### src/rtl/led_mode_scheduler.sv
// rtl/led_mode_scheduler.sv - debounced LED mode selection with step tick divider and clear sequencing
// Define AUTO_CYCLE_EN to add AutoMode-driven automatic mode cycling.
module led_mode_scheduler #(
  parameter int TICK_SLOW    = 50000000,
  parameter int DEBOUNCE_CYC = 1000000,
  parameter int DWELL_STEPS  = 16
) (
  input  logic       HWClock,
  input  logic       Reset,
  input  logic [3:0] Switch,
  input  logic       AutoMode,
  output logic [1:0] ModeSel,
  output logic       Fast,
  output logic       Reverse,
  output logic       StepTick,
  output logic       ModeClear
);

  localparam int DB_W  = (DEBOUNCE_CYC > 1) ? $clog2(DEBOUNCE_CYC + 1) : 1;
  localparam int DIV_W = $clog2(TICK_SLOW);
  localparam logic [DIV_W-1:0] SLOW_LAST = DIV_W'(TICK_SLOW - 1);
  localparam logic [DIV_W-1:0] FAST_LAST = DIV_W'(TICK_SLOW / 2 - 1);

`ifdef AUTO_CYCLE_EN
  localparam int NDB  = 5;
  localparam int DW_W = $clog2(DWELL_STEPS + 1);
`else
  localparam int NDB  = 4;
`endif

  typedef enum logic [1:0] {ST_CLEAR, ST_MANUAL, ST_AUTO} state_t;

  logic [NDB-1:0]  raw;
  logic [NDB-1:0]  stable_q, stable_d;
  logic [DB_W-1:0] db_cnt_q [NDB];
  logic [DB_W-1:0] db_cnt_d [NDB];

  state_t           state_q, state_d;
  logic [1:0]       mode_sel_q, mode_sel_d;
  logic             fast_q, fast_d;
  logic             reverse_q, reverse_d;
  logic             tick_q, tick_d;
  logic             mode_clear_q, mode_clear_d;
  logic [DIV_W-1:0] div_q, div_d;
  logic [DIV_W-1:0] div_last;
  logic [1:0]       sw_mode;
  logic             auto_on;
  logic             load_sw;

`ifdef AUTO_CYCLE_EN
  logic [DW_W-1:0] dwell_q, dwell_d;
  assign raw     = {AutoMode, Switch};
  assign auto_on = stable_q[4];
`else
  logic unused_auto_mode;
  assign unused_auto_mode = AutoMode;
  assign raw     = Switch;
  assign auto_on = 1'b0;
`endif

  assign sw_mode = stable_q[1:0];

  // A differing raw sample extends the run; any agreeing sample restarts it.
  always_comb begin
    stable_d = stable_q;
    for (int i = 0; i < NDB; i++) begin
      db_cnt_d[i] = '0;
      if (raw[i] != stable_q[i]) begin
        if (db_cnt_q[i] == DB_W'(DEBOUNCE_CYC - 1)) begin
          stable_d[i] = raw[i];
        end else begin
          db_cnt_d[i] = db_cnt_q[i] + 1'b1;
        end
      end
    end
  end

  always_comb begin
    state_d    = state_q;
    mode_sel_d = mode_sel_q;
    load_sw    = 1'b0;
`ifdef AUTO_CYCLE_EN
    dwell_d    = dwell_q;
`endif
    case (state_q)
      ST_CLEAR: begin
        // mode_clear_q low here only in the first cycle out of reset
        if (mode_clear_q) begin
          state_d = auto_on ? ST_AUTO : ST_MANUAL;
        end else begin
          load_sw = 1'b1;
        end
      end
      ST_MANUAL: begin
        if (sw_mode != mode_sel_q || auto_on) begin
          state_d = ST_CLEAR;
          load_sw = 1'b1;
        end
      end
`ifdef AUTO_CYCLE_EN
      ST_AUTO: begin
        if (!auto_on) begin
          state_d = ST_CLEAR;
          load_sw = 1'b1;
        end else if (tick_q && dwell_q == DW_W'(DWELL_STEPS - 1)) begin
          state_d    = ST_CLEAR;
          mode_sel_d = mode_sel_q + 1'b1;
        end
      end
`endif
      default: state_d = ST_CLEAR;
    endcase
    if (load_sw) begin
      mode_sel_d = sw_mode;
    end
`ifdef AUTO_CYCLE_EN
    if (state_q != ST_AUTO || state_d != ST_AUTO) begin
      dwell_d = '0;
    end else if (tick_q) begin
      dwell_d = dwell_q + 1'b1;
    end
`endif
  end

  always_comb begin
    mode_clear_d = (state_d == ST_CLEAR);
    fast_d       = stable_q[2];
    reverse_d    = stable_q[3];
    div_last     = fast_q ? FAST_LAST : SLOW_LAST;
    div_d        = div_q + 1'b1;
    tick_d       = 1'b0;
    // >= lets a switch to the shorter period wrap immediately.
    if (state_q == ST_CLEAR || state_d == ST_CLEAR) begin
      div_d = '0;
    end else if (div_q >= div_last) begin
      div_d  = '0;
      tick_d = 1'b1;
    end
  end

  always_ff @(posedge HWClock or posedge Reset) begin
    if (Reset) begin
      stable_q     <= '0;
      for (int i = 0; i < NDB; i++) db_cnt_q[i] <= '0;
      state_q      <= ST_CLEAR;
      mode_sel_q   <= 2'b00;
      fast_q       <= 1'b0;
      reverse_q    <= 1'b0;
      tick_q       <= 1'b0;
      mode_clear_q <= 1'b0;
      div_q        <= '0;
`ifdef AUTO_CYCLE_EN
      dwell_q      <= '0;
`endif
    end else begin
      stable_q     <= stable_d;
      for (int i = 0; i < NDB; i++) db_cnt_q[i] <= db_cnt_d[i];
      state_q      <= state_d;
      mode_sel_q   <= mode_sel_d;
      fast_q       <= fast_d;
      reverse_q    <= reverse_d;
      tick_q       <= tick_d;
      mode_clear_q <= mode_clear_d;
      div_q        <= div_d;
`ifdef AUTO_CYCLE_EN
      dwell_q      <= dwell_d;
`endif
    end
  end

  assign ModeSel   = mode_sel_q;
  assign Fast      = fast_q;
  assign Reverse   = reverse_q;
  assign StepTick  = tick_q;
  assign ModeClear = mode_clear_q;

endmodule

### config.mk
export PLATFORM = asap7
export DESIGN_NAME = led_mode_scheduler
export DESIGN_NICKNAME = d
export VERILOG_FILES = /design/src/rtl/led_mode_scheduler.sv
export SDC_FILE = /design/constraint.sdc
export NUM_CORES = 1
export LEC_CHECK = 0
export BUFFER_PORTS_ARGS = -buffer_cell BUFx2_ASAP7_75t_R
export CORE_MARGIN = 0.75
export CORE_UTILIZATION = 45
export CORNER = TC
export DETAILED_ROUTE_END_ITERATION = 7
export GPL_ROUTABILITY_DRIVEN = 0
export GPL_TIMING_DRIVEN = 0
export PLACE_DENSITY = 0.63
export SYNTH_ARGS = -nofsm -noshare
export SYNTH_HDL_FRONTEND = slang
export SYNTH_SLANG_ARGS = --single-unit
### constraint.sdc
# times in ps, capacitances in fF
create_clock -name HWClock -period 1340 [get_ports HWClock]
set_clock_uncertainty 20 [all_clocks]
set_input_delay 335 -clock HWClock [delete_from_list [all_inputs] [get_ports HWClock]]
set_output_delay 335 -clock HWClock [all_outputs]
set_load 2 [all_outputs]
==> summary.md, run 1 <==
| Metric | Value |
|---|---|
| Status | `finished, final reports clean` |
| Leakage | `70.49 nW` |
| Area added between synthesis and finish | `17.87%` |
| Flops & latches, synth | `117` |
| Post-Place Cells | `760` |
| Synth cell types | `25` |
| Number of top-level pins | `13` |
| Die boundary height | `15.09 um` |
| Final number of setup-violating endpoints | `0` |
| Vias per Instance | `6.605` |
| Area of the core | `183.0 um^2` |
| Horizontal die dimension | `15.09 um` |
| Combinational share of power | `0.053` |
| Insertion delay of the later-clocked pin in the worst-skew pair | `83 ps` |
| Worst Tran Pin Value | `64.83 ps` |
| Warning count from the yosys run | `1` |
| Post-synthesis sequential area ratio | `0.5333` |
| Clock transition at the registers of the reported paths | `14 ps` |
| Clock network power share | `0.610` |
| Largest net degree at the start of global routing | `42` |
| Area of placed instances | `93.06 um^2` |
| Number of gates resized after CTS | `0` |
| Post-synthesis cell area | `83.16 um^2` |
| Power spent charging and discharging nets | `0.00005270 W` |
| Setup TNS after final layout | `0 ps` |
| Total via count after detailed routing | `5,231` |
| Critical register-to-register path startpoint | `db_cnt_q[0]` |
| Cell taking the most area after synthesis | `DFFASRHQNx1_ASAP7_75t_R` |
| R2R Setup Slk | `921 ps` |
| Worst voltage drop across the vdd grid | `0.0008190 V` |
| Top cell by count, worst path | `BUFx2_ASAP7_75t_R` |
| Fraction of layout instances using a drive strength above 1 | `0.2283` |
| Setup CP Type | `flop to output pin` |
| Cell breakdown of the critical path | `BUFx2, INVx2, BUFx2` |
| Number of DRC violations after detailed routing | `0` |
| Setup repair after global routing missed its margin | `false` |
| Total global routing overflow | `0` |
| Area contributors post-synth | `DFFASRHQNx1_ASAP7_75t_R (53%), AND3x1_ASAP7_75t_R (8.3%), NAND2x1_ASAP7_75t_R (6.8%)` |
| M3 WL post-DR | `706 um` |
| Type of element launching the critical path | `flop` |
| Number of rows created at floorplan | `50` |
| Final Hold Vio Count | `0` |
| First element of the critical path | `Fast` |
| Post-route cell area | `98.02 um^2` |
| Data required time of the critical path | `985 ps` |
| Top library cells by usage in the layout, fill and taps aside | `DFFASRHQNx1_ASAP7_75t_R (117), TIEHIx1_ASAP7_75t_R (117), AND3x1_ASAP7_75t_R (79)` |
| F_max | `1725 MHz` |
| Routed M2 length | `509 um` |
| Wire length of the first global-routing pass | `2248 um` |
| Period minus WS final | `579.8 ps` |
| Count of routing violations after the opening detailed-route iteration | `101` |
| Total number of clock tree sinks | `117` |
| Routed length per instance | `1.644 um` |
| Slowest stage delay, CP | `55 ps` |
| Most used flip-flop cell after synthesis | `DFFASRHQNx1_ASAP7_75t_R` |
| Minimum hold slack | `38.14 ps` |
| Final #Nets | `686` |
| # hold bufs at CTS | `0` |
| Post-synth top area share | `0.5333` |
| Number of inserted diodes | `0` |
| Reg power frac | `0.337` |
| Min-Delay Path Class | `flop to flop` |
| Clock Tree Root | `BUFx4_ASAP7_75t_R` |
| Normalized max-slew margin | `0.7974` |
| Number of instances in the synthesized netlist | `530` |
| Overall Global Routing Usage | `0.07476` |
| Mapped Avg Cell Area | `0.1569 um^2` |
| # fillers | `933` |
| Vias in the first global route | `5,037` |
| Layout Cells excl Fill | `792` |
| Max Root-Sink Buffers | `2` |
| Length of the first detailed-routing pass in iterations | `2` |
| HPWL Detailed | `926.1 um` |
| Total power divided by cell area | `1853 mW/mm^2` |
| Floorplan die area | `227.8 um^2` |
| Crit-path slowest cell | `DFFASRHQNx1_ASAP7_75t_R` |
| Effective utilization at floorplan | `0.4545` |
| Worst Path Arrival | `225 ps` |
| Total clock buffers created by CTS | `17` |
| Nature of the critical path endpoint | `output pin` |
| Proportion of synthesized flip-flops having asynchronous set or reset | `1.000` |
| Remaining antenna violation count | `0` |
| Routed Wire Length | `1302 um` |
| Pins Over Slew Limit | `0` |
| TritonCTS clock tree | `done` |
| Max Cap Viol | `0` |
| Final core utilization | `0.5357` |
| Cell internal power dissipation | `0.0001289 W` |
| Worst min-delay path startpoint | `stable_q[2]` |
| CTS HTree Levels | `4` |
| Post-CTS setup buffer count | `0` |
| M4 Routed Length | `66 um` |
| Period utilization | `0.4327` |
| PortBufs | `11` |
| Top fanout value on the critical path | `10` |
| Switching share of total power | `0.2901` |
Yosys cell counts (4+ instances only):
cell	n
DFFASRHQNx1_ASAP7_75t_R	117
AND3x1_ASAP7_75t_R	79
NAND2x1_ASAP7_75t_R	65
OR3x1_ASAP7_75t_R	43
INVx1_ASAP7_75t_R	32
OR2x2_ASAP7_75t_R	32
XOR2x2_ASAP7_75t_R	22
AND4x1_ASAP7_75t_R	19
AND2x2_ASAP7_75t_R	18
OAI21x1_ASAP7_75t_R	18
OR4x1_ASAP7_75t_R	16
OR5x1_ASAP7_75t_R	16
OA21x2_ASAP7_75t_R	11
BUFx2_ASAP7_75t_R	10
XNOR2x2_ASAP7_75t_R	10
AO21x1_ASAP7_75t_R	5
NOR2x1_ASAP7_75t_R	4
area by class of cell:
| class | count | area, um^2 | area share |
|---|---|---|---|
| Multi-Input combinational cell | 366 | 36.32 | 0.3705 |
| Inverter | 33 | 1.487 | 0.01517 |
| Tie cell | 117 | 5.118 | 0.05221 |
| Sequential cell | 117 | 44.35 | 0.4525 |
| Buffer | 13 | 0.9914 | 0.01011 |
| Clock inverter | 10 | 0.8602 | 0.008776 |
| Clock buffer | 22 | 4.097 | 0.04180 |
| Timing Repair Buffer | 14 | 1.881 | 0.01919 |
| Tap cell | 100 | 2.916 | 0.02975 |
power groups by stage:
| stage | Sequential (W) | Clock [W] | Combinational [W] |
|---|---|---|---|
| floorplan | 0.0000625 | 0 | 0.00000742 |
| global placement | 0.0000627 | 0 | 0.00000852 |
| detailed placement | 0.0000626 | 0 | 0.00000966 |
| CTS | 0.0000612 | 0.000112 | 0.00000969 |
| global route | 0.0000612 | 0.000116 | 0.0000104 |
| finish | 0.0000612 | 0.000111 | 0.00000969 |
state kept, by name, summed over array words and instances, names as in the netlist:
| register | cells |
|---|---|
| Reverse | 1 |
| ModeClear | 1 |
| db_cnt_q | 80 |
| div_q | 26 |
| ModeSel | 2 |
| state_q | 1 |
| StepTick | 1 |
| stable_q | 4 |
| Fast | 1 |
stage by stage:
step / power (W) / setup slack (ps)
after global placement: 0.00007117 / 566.9
after CTS: 0.0001831 / 757.5
after floorplan: 0.00006994 / 671.6
after detailed placement: 0.00007225 / 829.8
after global routing: 0.0001874 / 747.8
final: 0.0001817 / 760.2
critical path, delay by kind of cell, from the launching register on:
| family | cells | cell delay [ps] |
|---|---|---|
| DFF | 1 | 55 |
| buffers and inverters | 3 | 85 |
path summary, 6_finish.rpt:
path	endpoint	depth (start not counted)
worst max register to register	db_cnt_q[19]	6
worst min register to register	Fast	1
min in group asynchronous	ModeSel[0]	2
max in group asynchronous	db_cnt_q[59]	4
worst min-delay path	Fast	1
worst max-delay path	Fast	3
cell families after synthesis:
group           count (synthesis)  share of synthesized area
buf+inv                        46                    0.02945
compound gates                 38                    0.05067
other cells                     1                  0.0005259
simple gates                  296                     0.3243
xor+xnor                       32                    0.06171
flops                         117                     0.5333
layer usage:
layer,up-vias,track usage,share of wire
M1,2030,-,-
M2,3009,0.1601,0.39
M3,170,0.1598,0.54
M4,22,0.02532,0.051
M5,0,0.01949,0.015
M6,0,0,0
M7,-,0,0
No activity file was read; power rests on OpenSTA's default activity.
==> run 2: changes to the inputs <==
--- a/config.mk
+++ b/config.mk
@@ -5,6 +5,7 @@
 export SDC_FILE = /design/constraint.sdc
 export NUM_CORES = 1
 export LEC_CHECK = 0
+export ABC_AREA = 1
 export BUFFER_PORTS_ARGS = -buffer_cell BUFx2_ASAP7_75t_R
 export CORE_MARGIN = 0.75
 export CORE_UTILIZATION = 45
==> constraint.sdc (replaced) <==
# times in ps, capacitances in fF
create_clock -name HWClock -period 570 [get_ports HWClock]
set_clock_uncertainty 20 [all_clocks]
set_input_delay 142.5 -clock HWClock [delete_from_list [all_inputs] [get_ports HWClock]]
set_output_delay 142.5 -clock HWClock [all_outputs]
set_load 2 [all_outputs]
==> run 2 against run 1 <==
Net effect:
- register-to-register slack got worse by 690 ps
- combinational power rose to 2.5 times the previous value
- worst hold slack better by 0.26 ps
- sequential cell count unchanged
- synthesized cell count up 35%
- largest cell class is now multi-input combinational cells
- largest power group unchanged
- cell count up 25%
- worst setup slack lost 580 ps
- core utilization shrank 0.97 points
- final area is 19% higher
==> summary.md, run 2 <==
| Metric | Value |
|---|---|
| Number of top-level pins | `13 (unchanged)` |
| Flops & latches, synth | `117 (unchanged)` |
| Power spent charging and discharging nets | `0.0001192 W (+130%)` |
| Total number of clock tree sinks | `117 (unchanged)` |
| Minimum hold slack | `38.40 ps (+0.2572 ps)` |
| Total power divided by cell area | `4002 mW/mm^2 (+120%)` |
| Final #Nets | `874 (+27%)` |
| Clock network power share | `0.641 (+0.031)` |
| Period minus WS final | `390.1 ps` |
| Worst Tran Pin Value | `88.98 ps (+24.14 ps)` |
| Vias in the first global route | `6,009 (+19%)` |
| Worst Path Arrival | `228 ps (+3 ps)` |
| Reg power frac | `0.307 (-0.030)` |
| Ranking of synthesized cells by instance count | `DFFASRHQNx1_ASAP7_75t_R (117), NOR2x1_ASAP7_75t_R (102), INVx1_ASAP7_75t_R (96), NAND2x1_ASAP7_75t_R (96), AND3x1_ASAP7_75t_R (50)` |
| Clock Tree Root | `BUFx4_ASAP7_75t_R` |
| Switching share of total power | `0.2559 (-0.03422)` |
| Number of instances in the synthesized netlist | `718 (+35%)` |
| Most repeated cell in the gate-level netlist after synthesis | `DFFASRHQNx1_ASAP7_75t_R` |
| Post-synthesis sequential area ratio | `0.4416 (-0.09167)` |
| Mapped Avg Cell Area | `0.1399 um^2 (-11%)` |
| Period utilization | `0.6844` |
| CTS HTree Levels | `4 (unchanged)` |
| Gate family responsible for the most delay along the worst path | `flip-flops` |
| Routed length per instance | `1.531 um (-6.9%)` |
| Depth of the critical timing path with buffers and inverters included | `2 (-1)` |
| Top fanout value on the critical path | `6 (-4)` |
| Total via count after detailed routing | `6,050 (+16%)` |
| Nature of the critical path endpoint | `output pin` |
| Vias per Instance | `6.111 (-7.5%)` |
| Proportion of synthesized flip-flops having asynchronous set or reset | `1.000 (unchanged)` |
| Length of the first detailed-routing pass in iterations | `3 (+1)` |
| Register area | `44.35 um^2 (unchanged)` |
| Post-CTS setup buffer count | `0 (unchanged)` |
| Routed Wire Length | `1516 um (+16%)` |
| Remaining antenna violation count | `0 (unchanged)` |
| Most used flip-flop cell after synthesis | `DFFASRHQNx1_ASAP7_75t_R` |
| Largest net degree at the start of global routing | `45 (+7.1%)` |
| Area of the core | `221.3 um^2 (+21%)` |
| Warning count from the yosys run | `1 (unchanged)` |
| TritonCTS clock tree | `done` |
| Post-synthesis cell area | `100.4 um^2 (+21%)` |
| Total clock buffers created by CTS | `17 (unchanged)` |
| Setup repair after global routing missed its margin | `false` |
| Worst voltage drop across the vdd grid | `0.001840 V (+120%)` |
| Worst setup slack after placement | `230.7 ps (-599.2 ps)` |
| Critical register-to-register path startpoint | `Fast` |
| Number of rows created at floorplan | `55 (+10%)` |
| Area contributors post-synth | `DFFASRHQNx1_ASAP7_75t_R (44%), NOR2x1_ASAP7_75t_R (8.9%), NAND2x1_ASAP7_75t_R (8.4%)` |
| Horizontal die dimension | `16.44 um (+8.9%)` |
| Number of DRC violations after detailed routing | `0 (unchanged)` |
| Top library cells by usage in the layout, fill and taps aside | `DFFASRHQNx1_ASAP7_75t_R (117), TIEHIx1_ASAP7_75t_R (117), NOR2x1_ASAP7_75t_R (102)` |
| Type of element launching the critical path | `flop` |
| PortBufs | `11 (unchanged)` |
| Total global routing overflow | `0 (unchanged)` |
| Area of combinational cells with multiple inputs | `50.45 um^2 (+39%)` |
| Fraction of layout instances using a drive strength above 1 | `0.2080 (-0.02037)` |
| Setup CP Type | `flop to output pin` |
| Max Root-Sink Buffers | `2 (unchanged)` |
| Critical path buffer and inverter count | `2 (-1)` |
| Min-Delay Path Class | `flop to flop` |
| Endpoint of the worst hold path | `db_cnt_q[38]` |
| Wire length of the first global-routing pass | `2657 um (+18%)` |
| Synth cell types | `28 (+12%)` |
| Largest registers in the final layout | `db_cnt_q: 80 flops, div_q: 26 flops, stable_q: 4 flops` |
| F_max | `2563 MHz` |
| Number of inserted diodes | `0 (unchanged)` |
| Crit-path slowest cell | `DFFASRHQNx1_ASAP7_75t_R` |
| Clock transition at the registers of the reported paths | `14 ps (about the same)` |
| Cell taking the most area after synthesis | `DFFASRHQNx1_ASAP7_75t_R` |
| Die boundary height | `16.44 um (+8.9%)` |
| Slowest stage delay, CP | `82 ps (+27 ps)` |
| Cell breakdown of the critical path | `INVx2, BUFx2` |
| Register ranked first by flip-flop count | `db_cnt_q` |
| Setup slack after layout | `179.9 ps (-580.3 ps)` |
| Count of routing violations after the opening detailed-route iteration | `123 (+22%)` |
| Effective utilization at floorplan | `0.4538 (-0.0007447)` |
| Max Cap Viol | `0 (unchanged)` |
| Total power of the final layout | `0.0004659 W (+160%)` |
| HPWL Detailed | `1146 um (+24%)` |
| # fillers | `1,122 (+20%)` |
| Normalized max-slew margin | `0.7219 (-0.07545)` |
| Number of gates resized after CTS | `0 (unchanged)` |
| Overall Global Routing Usage | `0.07486 (+0.0001008)` |
| Pins Over Slew Limit | `0 (unchanged)` |
| Worst Hold Path Cells | `1 (unchanged)` |
| Setup TNS after final layout | `0 ps (unchanged)` |
| Flip-flop count of the largest register, all copies and words added | `80 (unchanged)` |
| Combinational share of power | `0.052 (about the same)` |
| Post-Place Cells | `958 (+26%)` |
| Floorplan die area | `270.2 um^2 (+19%)` |
| Data required time of the critical path | `408 ps (-578 ps)` |
| R2R Setup Slk | `228 ps (-693 ps)` |
| Leakage | `85.85 nW (+22%)` |
| Final Hold Vio Count | `0 (unchanged)` |
| Final number of setup-violating endpoints | `0 (unchanged)` |
| Layout Cells excl Fill | `990 (+25%)` |
| # hold bufs at CTS | `0 (unchanged)` |
| Cell internal power dissipation | `0.0003466 W (+170%)` |
| Worst reg2reg endpoint | `div_q[9]` |
| Post-synth top area share | `0.4416 (-0.09167)` |
| Depth of the most critical reg-to-reg path | `9 (+3)` |
| Area added between synthesis and finish | `15.91%` |
| Status | `finished, final reports clean` |
| Insertion delay of the later-clocked pin in the worst-skew pair | `83 ps (about the same)` |
| Worst min-delay path startpoint | `db_cnt_q[38]` |
## run 2: cell families (layout without fill, tap and decap cells)
group | count (synthesis) | count (layout) | share of synthesized area
simple gates | 368 | 368 | 0.3557
flops | 117 | 117 | 0.4416
buf+inv | 109 | 155 | 0.05560
compound gates | 94 | 94 | 0.1003
xor+xnor | 29 | 29 | 0.04631
other cells | 1 | 117 | 0.0004355
## run 2: power groups by stage
stage	Combinational, W	Clock [W]	Sequential, W
CTS	0.0000244	0.000302	0.000143
finish	0.0000244	0.000299	0.000143
floorplan	0.0000189	0	0.000146
detailed placement	0.0000243	0	0.000146
global route	0.0000262	0.000311	0.000143
global placement	0.0000215	0	0.000146
## run 2: metrics by stage
step / util / area, um^2
floorplan: - / 105.5
global placement: 0.4948 / 109.5
detailed placement: 0.4998 / 110.6
CTS: 0.5260 / 116.4
global route: 0.5260 / 116.4
finish: 0.5260 / 116.4
## run 2: metal layers
metal	share of wire	wire length (um)	vias to the layer above	GRT usage
M1	-	-	2438	-
M2	0.39	596	3419	0.1631
M3	0.55	830	171	0.1630
M4	0.045	68	22	0.02015
M5	0.015	22	0	0.01771
M6	0	0	0	0
M7	0	0	-	0
## run 2: worst max path at each step
stage / slack (ps) / start / endpoint
finish: 180 / Fast / Fast
global route: 169 / Fast / Fast
CTS: 176 / Fast / Fast
detailed placement: 231 / Switch[3] / db_cnt_q[14]
global placement: -14 / Reset / db_cnt_q[17]
floorplan: 94 / Reset / Fast
## run 2: worst register-to-register path: cells and delay by family (launching register included)
kind | cells | stage delay, ps
buf+inv | 3 | 80
flops | 1 | 82
simple gates | 5 | 115
compound gates | 1 | 25
## run 2: cell type report
class	instances	area share
Tap cell	110	0.02756
Multi-Input combinational cell	491	0.4334
Buffer	9	0.009895
Clock buffer	29	0.04760
Sequential cell	117	0.3810
Timing Repair Buffer	14	0.01616
Inverter	100	0.03833
Tie cell	117	0.04396
Clock inverter	3	0.002129
==> run 3: changes to the inputs <==
--- a/config.mk
+++ b/config.mk
@@ -13,7 +13,7 @@
 export DETAILED_ROUTE_END_ITERATION = 7
 export GPL_ROUTABILITY_DRIVEN = 0
 export GPL_TIMING_DRIVEN = 0
-export PLACE_DENSITY = 0.63
+export PLACE_DENSITY = 0.65
 export SYNTH_ARGS = -nofsm -noshare
 export SYNTH_HDL_FRONTEND = slang
 export SYNTH_SLANG_ARGS = --single-unit
==> constraint.sdc (replaced) <==
# times in ps, capacitances in fF
create_clock -name HWClock -period 330 [get_ports HWClock]
set_clock_uncertainty 20 [all_clocks]
set_input_delay 82.5 -clock HWClock [delete_from_list [all_inputs] [get_ports HWClock]]
set_output_delay 82.5 -clock HWClock [all_outputs]
set_load 2 [all_outputs]
==> run 3 against run 2 <==
Net effect:
- register-to-register slack got worse by 220 ps
- cell count increased by 1.3%
- count of clock-buffer cells in the layout increased by 1
- total power increased by 62%
==> summary.md, run 3 (synthesis gave the netlist of run 2 again) <==
| Metric | Value |
|---|---|
| Number of DRC violations after detailed routing | `0 (unchanged)` |
| Worst Tran Pin Value | `89.93 ps (+0.9514 ps)` |
| PortBufs | `11 (unchanged)` |
| Cell breakdown of the critical path | `BUFx6f, BUFx6f, AOI21x1, NOR2x1, NAND2x1, NOR2x1, NAND3x1, NAND3x2, BUFx6f, NOR2x2` |
| Die boundary height | `16.44 um (unchanged)` |
| Effective utilization at floorplan | `0.4538 (unchanged)` |
| Nature of the critical path endpoint | `flop` |
| Minimum hold slack | `5.654 ps (-32.75 ps)` |
| Total global routing overflow | `0 (unchanged)` |
| Max Cap Viol | `0 (unchanged)` |
| TritonCTS clock tree | `done` |
| Worst Path Arrival | `368 ps (+140 ps)` |
| F_max | `3064 MHz` |
| Total power of the final layout | `0.0007565 W (+62%)` |
| Vias in the first global route | `5,707 (-5.0%)` |
| Max Root-Sink Buffers | `2 (unchanged)` |
| CTS HTree Levels | `4 (unchanged)` |
| Fraction of layout instances using a drive strength above 1 | `0.2217 (+0.01377)` |
| Horizontal die dimension | `16.44 um (unchanged)` |
| Type of element launching the critical path | `flop` |
| Wire length of the first global-routing pass | `2576 um (-3.0%)` |
| Crit-path slowest cell | `DFFASRHQNx1_ASAP7_75t_R` |
| Worst voltage drop across the vdd grid | `0.002747 V (+49%)` |
| HPWL Detailed | `1069 um (-6.7%)` |
| Vias per Instance | `6.137 (+0.42%)` |
| Length of the first detailed-routing pass in iterations | `3 (unchanged)` |
| Flip-flop count of the largest register, all copies and words added | `80 (unchanged)` |
| Top library cells by usage in the layout, fill and taps aside | `DFFASRHQNx1_ASAP7_75t_R (117), TIEHIx1_ASAP7_75t_R (117), NOR2x1_ASAP7_75t_R (102)` |
| Largest net degree at the start of global routing | `56 (+24%)` |
| Period utilization | `0.9891` |
| Total power divided by cell area | `6456 mW/mm^2 (+61%)` |
| Setup CP Type | `flop to flop` |
| Clock transition at the registers of the reported paths | `14 ps (about the same)` |
| Pins Over Slew Limit | `0 (unchanged)` |
| Status | `finished, final reports clean` |
| Clock Tree Root | `BUFx4_ASAP7_75t_R` |
| Floorplan die area | `270.2 um^2 (unchanged)` |
| Gate family responsible for the most delay along the worst path | `simple AND/OR/NAND/NOR gates` |
| Overall Global Routing Usage | `0.07293 (-0.001923)` |
| Count of routing violations after the opening detailed-route iteration | `105 (-15%)` |
| Final core utilization | `0.5294 (+0.003492)` |
| Number of inserted diodes | `0 (unchanged)` |
| Final #Nets | `888 (+1.6%)` |
| Top cell by count, worst path | `BUFx6f_ASAP7_75t_R` |
| Total number of clock tree sinks | `117 (unchanged)` |
| Final number of setup-violating endpoints | `0 (unchanged)` |
| Largest registers in the final layout | `db_cnt_q: 80 flops, div_q: 26 flops, stable_q: 4 flops` |
| Period minus WS final | `326.4 ps` |
| Routed Wire Length | `1472 um (-2.9%)` |
| Routed length per instance | `1.468 um (-4.2%)` |
| Data required time of the critical path | `371 ps (-36 ps)` |
| Total clock buffers created by CTS | `17 (unchanged)` |
| Leakage | `88.00 nW (+2.5%)` |
| Register ranked first by flip-flop count | `db_cnt_q` |
| Slowest stage delay, CP | `72 ps (-9 ps)` |
| Top fanout value on the critical path | `6 (unchanged)` |
| Setup repair after global routing missed its margin | `true` |
| Min-Delay Path Class | `input pin to async pin` |
| R2R Setup Slk | `4 ps (-225 ps)` |
| Normalized max-slew margin | `0.7190 (-0.002973)` |
| Insertion delay of the later-clocked pin in the worst-skew pair | `83 ps (about the same)` |
| Setup TNS after final layout | `0 ps (unchanged)` |
| Number of rows created at floorplan | `55 (unchanged)` |
| Area added between synthesis and finish | `16.68%` |
| Critical path buffer and inverter count | `3 (+1)` |
| Final Hold Vio Count | `0 (unchanged)` |
| Remaining antenna violation count | `0 (unchanged)` |
| Number of top-level pins | `13 (unchanged)` |
| Area of the core | `221.3 um^2 (unchanged)` |
| Total via count after detailed routing | `6,155 (+1.7%)` |
run 3: where the power goes:
part	internal, W	total (W)	switching, W
clock network	0.000305	0.000468	0.000163
logic	0.0000116	0.0000420	0.0000303
registers	0.000243	0.000247	0.00000317
total	0.000560	0.000757	0.000196
run 3: area by class of cell:
type                       count  area, um^2
buffer                         9       1.152
clock buffer                  30       5.088
clock inverter                 1     0.08748
fill                        1227       104.1
inverter                     100       4.476
multi-input combinational    491       50.56
sequential                   117       44.35
tap                          110       3.208
tie                          117       5.118
timing repair buffer          28       3.135
run 3: worst min-delay path: cells and delay by family:
family	cells	cell delay [ps]
buffers and inverters	3	53
run 3: per-layer routing:
metal	part of all wire	routed length [um]	track usage	vias to the layer above
M1	-	-	-	2465
M2	0.44	650	0.1803	3514
M3	0.49	726	0.1414	155
M4	0.050	73	0.01941	21
M5	0.014	21	0.01771	0
M6	0	0	0	0
M7	0	0	0	-
run 3: stage by stage:
| stage | setup slack, ps | instance area, um^2 | cells |
|---|---|---|---|
| floorplan | 19.77 | 105.5 | 834 |
| global placement | -8.712 | 109.5 | 955 |
| detailed placement | -8.971 | 110.4 | 957 |
| CTS | 0.7590 | 115.9 | 991 |
| global route | -5.689 | 117.2 | 1003 |
| finish | 3.602 | 117.2 | 1003 |
run 3: path summary, 6_finish.rpt:
| path | from | to | cells after the start |
|---|---|---|---|
| worst max-delay path | Fast | div_q[13] | 10 |
| worst min-delay path | Reset | db_cnt_q[78] | 3 |
| worst max register to register | Fast | div_q[13] | 10 |
| worst min register to register | stable_q[2] | Fast | 1 |
| max in group asynchronous | Reset | div_q[8] | 4 |
| min in group HWClock | Switch[1] | stable_q[1] | 2 |
run 3: what timing repair did:
action	in CTS	in global routing
setup buffers	2	9
resized for setup	0	7
setup endpoints to repair	20	27
hold endpoints to repair	12	1
cloned	0	2
hold buffers	1	1
pin swaps	1	5
